`src/rtl/vme_dword_master.sv`:
```
// Splits one 64-bit request into two 32-bit slave accesses, high word first; 4+ cycles accept-to-response.
// Backpressure: req_ready only in IDLE, one transaction in flight; per-word timeout bounds slave stalls.
module vme_dword_master #(
  parameter int AW      = 3,
  parameter int TIMEOUT = 16
) (
  input  logic          Clk,
  input  logic          Rst,
  input  logic          req_valid,
  output logic          req_ready,
  input  logic          req_write,
  input  logic [AW-1:2] req_addr,
  input  logic [63:0]   req_wdata,
  output logic          rsp_valid,
  output logic [63:0]   rsp_rdata,
  output logic          rsp_err,
  output logic [AW-1:2] VMEAddr,
  output logic [31:0]   VMEWrData,
  input  logic [31:0]   VMERdData,
  output logic          VMERdMem,
  output logic          VMEWrMem,
  input  logic          VMERdDone,
  input  logic          VMEWrDone
);

  typedef enum logic [2:0] {
    IDLE    = 3'd0,
    HI_STRB = 3'd1,
    HI_WAIT = 3'd2,
    LO_STRB = 3'd3,
    LO_WAIT = 3'd4,
    RESP    = 3'd5
  } state_t;

  state_t          state, state_nxt;
  logic            wr_q;
  logic [AW-1:2]   addr_q;
  logic [63:0]     wdata_q;
  logic [63:0]     rdata_q;
  logic [7:0]      cnt_q;

  logic            accept;
  logic            done;
  logic            timeout;
  logic            in_hi, in_lo, in_wait;

  // Next-cycle values for the registered outputs and datapath
  logic            wr_src;
  logic [AW-1:2]   addr_src;
  logic [63:0]     wdata_src;
  logic [AW-1:2]   addr_d;
  logic [31:0]     wrdata_d;
  logic            rd_mem_d, wr_mem_d;
  logic            rsp_valid_d, rsp_err_d;
  logic [63:0]     rsp_rdata_d;
  logic [63:0]     rdata_nxt;
  logic [7:0]      cnt_d;

  assign req_ready = (state == IDLE) & ~Rst;
  assign accept    = req_valid & req_ready;
  // Only the acknowledge matching the latched direction is ever honoured
  assign done      = wr_q ? VMEWrDone : VMERdDone;
  assign timeout   = (cnt_q == 8'(TIMEOUT - 1));
  assign in_hi     = (state == HI_STRB) | (state == HI_WAIT);
  assign in_lo     = (state == LO_STRB) | (state == LO_WAIT);
  assign in_wait   = (state == HI_WAIT) | (state == LO_WAIT);

  always_ff @(posedge Clk) begin
    if (Rst) begin
      state     <= IDLE;
      wr_q      <= 1'b0;
      addr_q    <= '0;
      wdata_q   <= '0;
      rdata_q   <= '0;
      cnt_q     <= '0;
      VMEAddr   <= '0;
      VMEWrData <= '0;
      VMERdMem  <= 1'b0;
      VMEWrMem  <= 1'b0;
      rsp_valid <= 1'b0;
      rsp_err   <= 1'b0;
      rsp_rdata <= '0;
    end else begin
      state     <= state_nxt;
      if (accept) begin
        wr_q    <= req_write;
        addr_q  <= req_addr;
        wdata_q <= req_wdata;
      end
      rdata_q   <= rdata_nxt;
      cnt_q     <= cnt_d;
      VMEAddr   <= addr_d;
      VMEWrData <= wrdata_d;
      VMERdMem  <= rd_mem_d;
      VMEWrMem  <= wr_mem_d;
      rsp_valid <= rsp_valid_d;
      rsp_err   <= rsp_err_d;
      rsp_rdata <= rsp_rdata_d;
    end
  end

  always_comb begin
    state_nxt = state;
    case (state)
      IDLE:    if (accept) state_nxt = HI_STRB;
      HI_STRB: state_nxt = done ? LO_STRB : HI_WAIT;
      HI_WAIT: begin
        if (done)         state_nxt = LO_STRB;
        else if (timeout) state_nxt = RESP;
      end
      LO_STRB: state_nxt = done ? RESP : LO_WAIT;
      LO_WAIT: begin
        if (done || timeout) state_nxt = RESP;
      end
      RESP:    state_nxt = IDLE;
      default: state_nxt = IDLE;
    endcase
  end

  // Outputs are registered, so they are decoded from the next state; in the
  // accept cycle the request fields bypass the not-yet-loaded latches.
  always_comb begin
    wr_src    = (state == IDLE) ? req_write : wr_q;
    addr_src  = (state == IDLE) ? req_addr  : addr_q;
    wdata_src = (state == IDLE) ? req_wdata : wdata_q;

    rdata_nxt = rdata_q;
    if (accept) begin
      rdata_nxt = '0;
    end else if (done && !wr_q) begin
      if (in_hi) rdata_nxt[63:32] = VMERdData;
      if (in_lo) rdata_nxt[31:0]  = VMERdData;
    end

    addr_d   = VMEAddr;
    wrdata_d = VMEWrData;
    if (state_nxt == HI_STRB) begin
      addr_d    = addr_src;
      addr_d[2] = 1'b0;
      wrdata_d  = wdata_src[63:32];
    end else if (state_nxt == LO_STRB) begin
      addr_d    = addr_src;
      addr_d[2] = 1'b1;
      wrdata_d  = wdata_src[31:0];
    end

    rd_mem_d = ((state_nxt == HI_STRB) || (state_nxt == LO_STRB)) && !wr_src;
    wr_mem_d = ((state_nxt == HI_STRB) || (state_nxt == LO_STRB)) &&  wr_src;

    cnt_d = '0;
    if (in_wait) cnt_d = cnt_q + 8'd1;

    rsp_valid_d = (state_nxt == RESP);
    rsp_err_d   = in_wait && !done && timeout;
    rsp_rdata_d = (state_nxt == RESP) ? rdata_nxt : 64'd0;
  end

endmodule

```
`config.mk`:
```
export PLATFORM = ihp-sg13g2
export DESIGN_NAME = vme_dword_master
export DESIGN_NICKNAME = d
export VERILOG_FILES = /design/src/rtl/vme_dword_master.sv
export SDC_FILE = /design/constraint.sdc
export NUM_CORES = 1
export LEC_CHECK = 0
export BUFFER_PORTS_ARGS = -buffer_cell sg13g2_buf_2
export CAP_MARGIN = 10
export CORE_MARGIN = 17
export CORE_UTILIZATION = 40
export DETAILED_ROUTE_END_ITERATION = 10
export HOLD_SLACK_MARGIN = 0.12
export PLACE_DENSITY = 0.6
export RECOVER_POWER = 25
export SLEW_MARGIN = 30
export SYNTH_ARGS = -nofsm -noshare
export SYNTH_HDL_FRONTEND = slang
export SYNTH_SLANG_ARGS = --single-unit
export TNS_END_PERCENT = 100
```
`constraint.sdc`:
```
create_clock -name Clk -period 1.25 [get_ports Clk]
set_input_delay 0.25 -clock Clk [delete_from_list [all_inputs] [get_ports Clk]]
set_output_delay 0.25 -clock Clk [all_outputs]
set_load 0.005 [all_outputs]
```
# ---- Word-level counts from Yosys, hierarchy flattened
# Cells that the tools add are included.
dict set report classes {
  add_sub_neg 1
  eq_ne 8
  n_mux 16
  bitwise_logic 8
  reduce_logical 15
}
# op count
set op_table {}
lappend op_table {{$mux 64} 3}
lappend op_table {{$mux 32} 4}
lappend op_table {{$pmux 3 s5} 1}
lappend op_table {{$mux 3} 4}
lappend op_table {{$eq 3x2->1 const B} 3}
lappend op_table {{$add 8x1->8 const B} 1}
lappend op_table {{$eq 8x4->1 const B} 1}
lappend op_table {{$eq 3x1->1 const B} 2}
lappend op_table {{$eq 3x3->1 const B} 2}
lappend op_table {{$reduce_or 2->1} 3}
lappend op_table {{$logic_and 1x1->1} 5}
lappend op_table {{$mux 1} 4}
lappend op_table {{$logic_not 1->1} 3}
lappend op_table {{$logic_not 3->1} 1}
lappend op_table {{$not 1->1} 3}
lappend op_table {{$or 1x1->1} 3}
lappend op_table {{$and 1x1->1} 2}
lappend op_table {{$logic_or 1x1->1} 2}
lappend op_table {{$reduce_bool 2->1} 1}
dict set report totals {
  regBits 241
  in_bits 103
  output_inout_bits 102
  elab_cells 60
}

# ---- Longest topological paths before layout
# Gate-level depths: netlist of run 1.
dict set report depth {
  depth_word 8
  ltp_mapped 8
  mapped_depth_nobuf 4
}

# ---- Least setup slack after synthesis of run 1
# Ideal clock, no wire load.
dict set report synth_timing {
  path_type {register to register}
  startpoint {register cnt_q[0]}
  endpoint {register rsp_rdata[0]}
  setup_ns 0.138
  arrival_ns 1.015
  required_time_ns 1.112
  slack_ns 0.097
  stages_incl_launch_ff 9
  path_buffers 4
  synth_period_minus_slack_ns 1.153
  path_cell_list {dfrbpq_1 and4_1 buf_8 a21oi_2 or4_1 buf_4 buf_16 buf_8 a221oi_1}
}
dict set report synth_via {
  elab_chain_len 7
  word_cells_on_any_way 9
  classes_between {2 x eq/ne; 4 x mux; 1 x bitwise; 2 x reduce/logical}
}
# element line
set synth_lines {}
lappend synth_lines {{from (decl)} 40} ;# logic [7:0] cnt_q;
lappend synth_lines {{from (signal assigned)} 91} ;# cnt_q <= cnt_d;
lappend synth_lines {{$eq 8x4->1 *} 63} ;# assign timeout = (cnt_q == 8'(TIMEOUT - 1));
lappend synth_lines {{$mux 3 / $logic_or 1x1->1 (equally long branches)} {109, 113}}
lappend synth_lines {{$mux 3, on equally long branches} {108, 113}}
lappend synth_lines {{$pmux 3 s5 *} 104} ;# case (state)
lappend synth_lines {{$eq 3x3->1 *} 155} ;# rsp_rdata_d = (state_nxt == RESP) ? rdata_nxt : 64'd0;
lappend synth_lines {{$not 1->1 (no line) *} n/a}
lappend synth_lines {{$reduce_or 2->1 (no line) *} n/a}
lappend synth_lines {{to (signal assigned)} 98} ;# rsp_rdata <= rsp_rdata_d;
lappend synth_lines {{to (decl)} 15} ;# output logic [63:0] rsp_rdata,
# Every way passes the cells marked *; elsewhere a longest branch is shown, timed or not.
# A chain may end at the register's enable or synchronous reset.

# ---- Final worst setup path of run 1
dict set report layout_timing {
  startpoint {register state[1]}
  endpoint {register rsp_rdata[26]}
}
dict set report layout_via {
  elab_chain_len 8
  word_cells_on_any_way 19
  classes_between {5 x eq/ne; 8 x mux; 4 x bitwise; 2 x reduce/logical}
}
# element line
set layout_lines {}
lappend layout_lines {{from (decl)} 35} ;# state_t state, state_nxt;
lappend layout_lines {{from (signal assigned)} 84} ;# state <= state_nxt;
lappend layout_lines {{$logic_not 3->1} {59, 104}}
lappend layout_lines {{$and 1x1->1} 59} ;# assign req_ready = (state == IDLE) & ~Rst;
lappend layout_lines {{$and 1x1->1} 60} ;# assign accept = req_valid & req_ready;
lappend layout_lines {{$mux 3} 105} ;# IDLE: if (accept) state_nxt = HI_STRB;
lappend layout_lines {{$pmux 3 s5} 104}
lappend layout_lines {{$eq 3x3->1} 155}
lappend layout_lines {{$not 1->1 (no line)} n/a}
lappend layout_lines {{$reduce_or 2->1 (no line)} n/a}
# Parallel ways exist; a longest one is shown, timed or not.

==> metrics, run 1 <==
vias in the first global route=8,881; leading area contributor after synthesis=dfrbpq_1; vias=8,452; max-fanout violation count=0; CP Launch Type=flip-flop; count leader, synth=dfrbpq_1; Lkg Pwr=1350 nW; Hold Vio Cnt, Final=0; XOR/XNOR Fraction of Synth Area=0.655%; maximum clock frequency=0.798 GHz; Max clock buf depth=3; Overflow after GRT=0; Avg Inst Size Synth=19.1 um^2; row count=55; main combinational cell family by area after synthesis=compound AO/OA/AOI/OAI gates; CP max FO=8; switching portion of total power=16.7%; Cell Int Power=13.9 mW; Register Area=10,200 um^2; worst stage delay on the critical path=0.23 ns; max cap viols=0; CTS tree=done; GRT Total Usage=8.01%; Synth Cell Area=17,700 um^2; Netlist cell types=33; multi-input logic area=5900 um^2; Gate power share=9.5%; Clock Tree Root=buf_8; Core ar.=43,700 um^2; yosys synthesis warning count=1; CTS buffer count=32; post-DP HPWL=29,600 um; Sequential Power Share=57.0%; Hold Path Cell Cnt=3; largest net degree at the start of global routing=9; reg2reg path depth=8; clock slew at reported path FFs=0.03 ns; total die area=59,800 um^2; Slew headroom=91.1%; CP bufs+invs=4; top_reg_cell synth=dfrbpq_1; type of the worst min-delay path=input pin to flip-flop; Yosys reg bits=209; initial core utilization=40.6%; wire per inst=24.1 um; count of final setup violators=1; worst endpoint data arrival time=1.40 ns; most instantiated cells after synthesis=dfrbpq_1 (209), o21ai_1 (100), a221oi_1 (96), a21oi_1 (69); complex-gate fraction of the synthesized area=16.6%; delay-heaviest family, CP=buffers and inverters; first-pass GRT wire length=57,200 um; Placed Cells incl. Taps=1,484; CP max-delay cell=dfrbpq_2; max-slew violations=0; clock power share=33.5%; DR iter-0 viols=414; gp weighted congestion=0.559; Yosys top cell area share=57.7%; crit path cell chain=nor2b_2 -> mux2_2 -> nand2_2 -> buf_8 -> buf_2 -> buf_8 -> buf_2 -> a221oi_1; Synth area leaders=dfrbpq_1 (58%), a221oi_1 (7.9%), o21ai_1 (5.1%), a21oi_1 (3.5%), mux2_1 (3.5%); DRC errors left=0; slack of the critical path=-0.00251 ns; crit share post-route=100%; Worst VDD drop=11,100 uV; I/O Pins=205; Die H=245 um; Ant. Diodes=0; post-detailed-routing wire length=37,300 um; worst skew pair latency=0.30 ns; initial antenna violation count=0; Crit. End Element=flip-flop; violated checks=setup timing; PortBufs=203; RSZ-0062 raised after global routing=true; worst slew pin tran=0.223 ns; Pwr Density=671 nW/um^2; tapcell count=0; # H-tree levels=2; fin nets=1,646; crit path kind=flip-flop to flip-flop; fin cells=1,544; Power, Total=16.7 mW; Area growth syn-to-layout=40.1%; Setup Skew=0.0126 ns; CTS sink count=209; Final ANT Viol Nets=0; Net Sw Power=2.79 mW; TritonRoute pass-1 iters=5; vias per inst=5.47; Syn Inst Count=927; simple-gate share of the synthesized area=12.2%; Fillers=2,348; layout cell share with drive strength beyond 1=21.7%; min Tclk post-route=1.25 ns; Die Wd=245 um; status=finished with violations; Worst Path Required=1.40 ns; WP depth=8; register area share after synthesis=57.7%; mux share of post-synthesis cell area=3.59%
[layer usage]
metal	up-vias	global-route usage, %	wire length, um
Metal5	-	0	13
Metal4	3	0	524
Metal3	112	13.6	17200
Metal2	3811	19.0	19500
Metal1	4526	-	-
[area by class of cell]
| class | instances | share of cell area [%] |
|---|---|---|
| clock inverters | 1 | 0.0219 |
| multi-input cells | 546 | 23.7 |
| flip-flops and latches | 209 | 41.3 |
| clock buffers | 34 | 5.77 |
| inverters | 67 | 1.47 |
| repair buffers | 478 | 21.6 |
| tie cells | 209 | 6.11 |
[logic make-up (layout without fill, tap and decap cells)]
kind of cell	count (synthesis)	after routing
other cells	1	209
buf+inv	171	580
simple gates	236	236
flops	209	209
compound gates	267	267
xor+xnor	8	8
mux	35	35
[final timing paths]
path | start | end | slack [ns]
worst max-delay path | state[1]$_SDFF_PP0_ | rsp_rdata[26]$_SDFF_PP0_ | -0.003
worst min register to register | wdata_q[10]$_SDFFE_PP0P_ | wdata_q[10]$_SDFFE_PP0P_ | 0.29
worst min-delay path | VMERdData[6] | rdata_q[38]$_SDFF_PP0_ | 0.15
worst max register to register | state[1]$_SDFF_PP0_ | rsp_rdata[26]$_SDFF_PP0_ | -0.003
[registers in the layout, summed over array words and instances, names as in the netlist]
signal	count
rdata_q	64
rsp_err	1
wr_q	1
VMEAddr	1
rsp_valid	1
state	3
VMERdMem	1
wdata_q	32
cnt_q	8
rsp_rdata	64
VMEWrMem	1
VMEWrData	32
[power by group through the flow]
stage               Sequential, mW  Clock [mW]  Combinational [mW]
floorplan                     9.55           0               0.778
global placement              9.58           0                1.43
detailed placement            9.58           0                1.44
CTS                           9.50        5.67                1.47
global route                  9.52        5.91                1.74
finish                        9.50        5.58                1.59
[stage by stage]
step                      hold slack, ns  cell area [um^2]  TNS [ns]  setup WS (ns)  utilization, %
after detailed placement           0.282             22700     -7.37         -0.172            52.0
after floorplan                    0.268             19200         0         0.0966               -
after CTS                          0.120             24300         0       0.000305            55.6
after global placement             0.277             22700     -5.63         -0.114            52.0
final                              0.147             24800  -0.00251       -0.00251            56.8
after global routing               0.122             24800     -1.68        -0.0745            56.8
[repair_timing]
action	in CTS	in global routing
setup endpoints to repair	93	109
setup buffers	4	16
endpoints found under the hold margin	4	1
hold buffers	4	1
pin swaps	4	36
resized for setup	11	58
[layout by cell type (no fill, tap or decap), drive strengths merged]
cell / netlist / layout
inv: 67 / 68
nand2b: 66 / 66
nor2: 12 / 12
a22oi: 1 / 1
a21oi: 70 / 70
mux2: 35 / 35
and2: 2 / 2
nor2b: 6 / 6
o21ai: 100 / 100
xnor2: 2 / 2
nand3b: 1 / 1
a221oi: 96 / 96
and3: 1 / 1
xor2: 6 / 6
buf: 104 / 507
nand3: 67 / 67
tiehi: 1 / 209
and4: 1 / 1
nor4: 2 / 2
nor3: 3 / 3
dfrbpq: 209 / 209
dlygate4sd3: 0 / 5
or4: 1 / 1
nand4: 33 / 33
nand2: 41 / 41
[worst register-to-register path, stage by stage, from the launching register on]
cell	delay, ns
dfrbpq_2	0.23
nor2b_2	0.15
mux2_2	0.15
nand2_2	0.07
buf_8	0.10
buf_2	0.09
buf_8	0.08
buf_2	0.08
a221oi_1	0.16
No activity file was read; power rests on OpenSTA's default activity.
==> inputs of run 2 (changes only) <==
- CORE_ASPECT_RATIO: not set -> 0.5
- CORE_UTILIZATION: 40 -> 35
- PLACE_DENSITY: 0.6 -> 0.54
==> metrics, run 2 (synthesized netlist as in run 1, its figures left out) <==
CTS buffer count=32 (unchanged); CTS sink count=209 (unchanged); largest net degree at the start of global routing=9 (unchanged); Setup Skew=0.00606 ns (-0.00654 ns); Overflow after GRT=0 (unchanged); post-detailed-routing wire length=37,900 um (+1.6%); Pwr Density=690 nW/um^2 (+2.8%); CP max-delay cell=or4_1; type of the worst min-delay path=input pin to flip-flop; slack of the critical path=-0.00902 ns (-0.00651 ns); wire length on Metal2=22,300 um (+14%); Core ar.=49,200 um^2 (+13%); maximum clock frequency=0.794 GHz (-0.52%); post-route cell area=24,700 um^2 (-0.64%); commonest cells after routing, fill and taps aside=tiehi (209), dfrbpq_1 (202), buf_1 (198); Power, Total=17.0 mW (+2.2%); fin nets=1,635 (-0.67%); TritonRoute pass-1 iters=4 (-1); row count=41 (-25%); CTS Hold Bufs=0 (-4); routed wire length on Metal4=531 um (+1.3%); worst stage delay on the critical path=0.27 ns (+0.04 ns); first-pass GRT wire length=58,400 um (+2.1%); max-fanout violation count=0 (unchanged); count of final setup violators=2 (+1); worst skew pair latency=0.25 ns (-0.05 ns); Max clock buf depth=3 (unchanged); PortBufs=203 (unchanged); GRT Total Usage=7.12% (-0.89 points); crit path cell chain=nor4_2 -> a21oi_2 -> or4_1 -> buf_8 -> buf_8 -> a221oi_1; max-slew violations=0 (unchanged); most common cell after layout, fill and taps aside=tiehi; Register Area=10,300 um^2 (about the same); Worst Path Required=1.33 ns (-0.07 ns); DRC errors left=0 (unchanged); tapcell count=0 (unchanged); gp weighted congestion=0.487 (-13%); Crit. End Element=flip-flop; CTS tree=done; min Tclk post-route=1.26 ns (+0.00651 ns); Hold Vio Cnt, Final=0 (unchanged); Clock Tree Root=buf_16; Lkg Pwr=1680 nW (+25%); top sig layer=Metal5; layout cell share with drive strength beyond 1=21.1% (-0.56 points); total die area=68,100 um^2 (+14%); CP Launch Type=flip-flop; Die H=193 um (-21%); violated checks=setup timing; CP max FO=8 (unchanged); vias per inst=5.37 (-1.8%); crit share post-route=101% (+0.52 points); initial core utilization=36.0% (-4.6 points); status=finished with violations; vias in the first global route=8,795 (-0.97%); multi-input logic area=5890 um^2 (-0.18%); largest registers=rdata_q (64), rsp_rdata (64); DP Area=22,600 um^2 (-0.53%); # H-tree levels=2 (unchanged); max cap viols=0 (unchanged); worst endpoint data arrival time=1.34 ns (-0.06 ns); worst slew pin tran=0.194 ns (-0.0295 ns); Ant. Diodes=0 (unchanged); vias=8,238 (-2.5%); clock slew at reported path FFs=0.02 ns (about the same); crit path kind=flip-flop to flip-flop; Final ANT Viol Nets=0 (unchanged); post-DP HPWL=29,300 um (-0.78%); I/O Pins=205 (unchanged); DR iter-0 viols=449 (+8.5%); Fillers=2,865 (+22%); Metal3 wire len=15,000 um (-13%); Slew headroom=92.3% (+1.2 points); Die Wd=352 um (+44%); CP most frequent cell=buf_8; Area growth syn-to-layout=39.2%; wire per inst=24.7 um (+2.3%); Worst VDD drop=12,800 uV (+16%); RSZ-0062 raised after global routing=true; initial antenna violation count=0 (unchanged)
==> run 2: timing repair <==
action	4_1_cts	5_1_grt
gates resized for setup	19	69
pin swaps	6	25
setup endpoints to repair	83	117
setup buffers	3	7
cloned	0	0
==> run 2: stage by stage <==
stage | utilization [%] | TNS [ns] | setup WS [ns] | cells | hold WS (ns)
final | 50.1 | -0.0113 | -0.00902 | 1533 | 0.192
after global routing | 50.1 | -0.983 | -0.0685 | 1533 | 0.164
after CTS | 49.2 | 0 | 0.000839 | 1528 | 0.153
after detailed placement | 45.9 | -6.03 | -0.240 | 1490 | 0.283
after global placement | 45.8 | -1.83 | -0.0735 | 1485 | 0.279
after floorplan | - | 0 | 0.0966 | 1135 | 0.268
==> run 2: worst max-delay path, delay by kind of cell, from the launching register on <==
| family | cells | cell delay [ns] |
|---|---|---|
| compound gates | 2 | 0.22 |
| buf+inv | 2 | 0.23 |
| flops | 1 | 0.18 |
| simple gates | 2 | 0.46 |
==> run 2: worst paths after layout <==
kind,start,end,slack (ns),cells after the start
setup / recovery,cnt_q[4]$_SDFF_PP0_,rsp_rdata[21]$_SDFF_PP0_,-0.009,6
hold / removal,req_write,wr_q$_SDFFE_PP0P_,0.19,3
setup reg to reg,cnt_q[4]$_SDFF_PP0_,rsp_rdata[21]$_SDFF_PP0_,-0.009,6
hold reg to reg,wdata_q[15]$_SDFFE_PP0P_,wdata_q[15]$_SDFFE_PP0P_,0.29,2
==> run 2: layout make-up <==
| class | instances | area share [%] |
|---|---|---|
| flip-flops and latches | 209 | 41.5 |
| multi-input cells | 546 | 23.9 |
| repair buffers | 467 | 20.7 |
| clock buffers | 34 | 6.25 |
| tie cells | 209 | 6.15 |
| inverters | 67 | 1.48 |
| clock inverters | 1 | 0.0221 |
==> run 2: routing by layer <==
layer	vias to the layer above	global-route usage [%]
Metal5	-	0
Metal3	119	10.8
Metal2	3598	18.5
Metal4	6	0.0956
Metal1	4515	-
==> run 2: report_power, final <==
part           total [mW]  switching, mW  internal, mW
registers            9.50         0.0866          9.41
logic                1.57          0.755         0.814
clock network        5.97           2.01          3.96
total                17.0           2.85          14.2
==> inputs of run 3 (changes only) <==
- ABC_AREA: not set -> 1
==> metrics, run 3 <==
Placed Cells incl. Taps=1,531 (+2.8%); yosys synthesis warning count=1 (unchanged); crit share post-route=102% (+1.4 points); largest net degree at the start of global routing=9 (unchanged); Die H=192 um (-0.55%); type of the worst min-delay path=input pin to flip-flop; initial antenna violation count=0 (unchanged); total die area=67,300 um^2 (-1.1%); post-DP HPWL=27,400 um (-6.5%); fin cells=1,588 (+3.6%); I/O Pins=205 (unchanged); count leader, synth=dfrbpq_1; CP most frequent cell=nand2_2; register area share after synthesis=58.5% (+0.78 points); post-detailed-routing wire length=35,500 um (-6.2%); initial core utilization=35.8% (-0.26 points); CP Launch Type=flip-flop; Final ANT Viol Nets=0 (unchanged); routed wire length on Metal4=231 um (-56%); commonest cells after routing, fill and taps aside=tiehi (209), dfrbpq_1 (205), buf_2 (185); Power, Total=16.9 mW (-0.55%); CTS buffer count=32 (unchanged); clock slew at reported path FFs=0.02 ns (about the same); Syn Inst Count=1,041 (+12%); Lkg Pwr=1680 nW (-0.12%); worst slew pin tran=0.220 ns (+0.0264 ns); Core Util, Final=50.4% (+0.30 points); HP Start=req_write; largest registers=rdata_q (64), rsp_rdata (64); Ant. Diodes=0 (unchanged); crit path kind=flip-flop to flip-flop; multi-input logic area=5960 um^2 (+1.2%); fin nets=1,690 (+3.4%); count of final setup violators=79 (+77); Synth Cell Area=17,500 um^2 (-1.3%); TritonRoute pass-1 iters=4 (unchanged); FF-to-FF Start=state[1]$_SDFF_PP0_; Die Wd=350 um (-0.60%); maximum clock frequency=0.784 GHz (-1.3%); PortBufs=203 (unchanged); Register Area=10,200 um^2 (about the same); Core ar.=48,900 um^2 (-0.60%); worst endpoint data arrival time=1.41 ns (+0.07 ns); delay-heaviest family, CP=simple AND/OR/NAND/NOR gates; Overflow after GRT=0 (unchanged); Synth area leaders=dfrbpq_1 (58%), and2_1 (6.7%), a21oi_1 (5.4%), o21ai_1 (5.2%), inv_1 (4.4%); Area growth syn-to-layout=41.0%; violated checks=setup timing; vias=7,706 (-6.5%); top_reg_cell synth=dfrbpq_1; CP max FO=7 (-1); DR iter-0 viols=275 (-39%); Worst Setup SP=state[1]$_SDFF_PP0_; Yosys reg bits=209 (unchanged); crit path cell chain=inv_4 -> nor3_2 -> buf_1 -> nor2_2 -> nand2_2 -> nand2_2 -> nand2_2 -> nand2_2 -> nand2_2 -> buf_8 -> buf_8 -> nand2_2 -> nor2b_2; Crit. End Element=flip-flop; Fillers=2,857 (-0.28%); GRT Total Usage=6.61% (-0.51 points); Slew headroom=91.2% (-1.1 points); Hold Vio Cnt, Final=0 (unchanged); Max clock buf depth=3 (unchanged); first-pass GRT wire length=53,600 um (-8.2%); slack of the critical path=-0.0261 ns (-0.0171 ns); Avg Inst Size Synth=16.8 um^2 (-12%); most common cell after layout, fill and taps aside=tiehi; most instantiated cells after synthesis=dfrbpq_1 (209), inv_1 (143), and2_1 (130), a21oi_1 (104), o21ai_1 (100); Pwr Density=686 nW/um^2 (-0.54%); Worst VDD drop=12,200 uV (-4.9%); wire per inst=22.4 um (-9.5%); leading area contributor after synthesis=dfrbpq_1; gp weighted congestion=0.519 (+6.6%); Setup Skew=0.00714 ns (+0.00109 ns); worst stage delay on the critical path=0.22 ns (-0.05 ns); CTS tree=done; vias per inst=4.85 (-9.7%); Yosys top cell area share=58.5% (+0.78 points); max cap viols=0 (unchanged); layout cell share with drive strength beyond 1=26.0% (+4.9 points); worst skew pair latency=0.25 ns (about the same); row count=41 (unchanged); wire length on Metal2=21,800 um (-2.1%); # H-tree levels=2 (unchanged); CP max-delay cell=dfrbpq_2; status=finished with violations; CTS sink count=209 (unchanged); Worst Path Required=1.38 ns (+0.05 ns); RSZ-0062 raised after global routing=true; CP bufs+invs=4 (+2); max-slew violations=0 (unchanged); min Tclk post-route=1.28 ns (+0.0171 ns); Netlist cell types=24 (-27%); Metal3 wire len=13,400 um (-10%); vias in the first global route=8,093 (-8.0%); DRC errors left=0 (unchanged); max-fanout violation count=0 (unchanged); tapcell count=0 (unchanged); Clock Tree Root=buf_16
## run 3: cell types whose count changed after synthesis, sizes merged, moves of 6 or more
cell | previous run | this run
and2 | 2 | 130
a221oi | 96 | 0
inv | 67 | 146
nand2 | 41 | 81
a21oi | 70 | 105
mux2 | 35 | 0
nand4 | 33 | 0
a22oi | 1 | 32
nand2b | 66 | 36
buf | 104 | 75
nor2b | 6 | 33
nor2 | 12 | 18
nor3 | 3 | 9
xor2 | 6 | 0
## run 3: worst paths after layout
check                                                 end  cells after the start  slack [ns]
worst min register to register   wdata_q[30]$_SDFFE_PP0P_                      2        0.29
worst max-delay path            VMEWrData[3]$_SDFFE_PP0P_                     13       -0.03
worst max register to register  VMEWrData[3]$_SDFFE_PP0P_                     13       -0.03
worst min-delay path                    wr_q$_SDFFE_PP0P_                      3        0.17
## run 3: stage by stage
stage,hold slack [ns],cell area [um^2],setup TNS (ns),setup slack (ns)
after floorplan,0.258,19000,0,0.0883
after global placement,0.284,21500,-13.48,-0.159
after detailed placement,0.286,21500,-16.67,-0.190
after CTS,0.140,23400,-0.0826,-0.0230
after global routing,0.153,24700,-12.22,-0.135
final,0.171,24700,-0.758,-0.0261
## run 3: worst reg2reg max path: cells and delay by family, from the launching register on
kind	cells	stage delay, ns
buffers and inverters	4	0.36
flip-flops	1	0.22
AND/OR/NAND/NOR	9	0.59
## run 3: logic make-up after synthesis
| group | after synthesis | share of synthesized area [%] |
|---|---|---|
| simple gates | 372 | 18.7 |
| compound gates | 238 | 12.7 |
| buf+inv | 221 | 10.0 |
| flops | 209 | 58.5 |
| other cells | 1 | 0.0415 |
## run 3: report_power, final
group,internal (mW),switching (mW)
sequential,9.39,0.0827
combinational,0.736,0.778
clock,3.96,2.00
## run 3: repair_timing
action	CTS	global route
pin swaps	13	44
endpoints found under the setup margin	162	172
gates resized for setup	48	159
hold buffers	0	0
setup buffers	11	15
## run 3: per-layer routing
metal	share of wire (%)	GRT usage, %	vias up
Metal4	0.65	0	0
Metal1	-	-	4381
Metal3	38	9.71	50
Metal2	61	17.6	3275
Metal5	0	0	-
## run 3: area by class of cell
cell class              count  share of cell area, %
inverters                 146                   3.33
clock buffers              34                   6.25
multi-input cells         610                   24.1
flip-flops and latches    209                   41.5
clock inverters             1                 0.0221
tie cells                 209                   6.15
repair buffers            379                   18.6
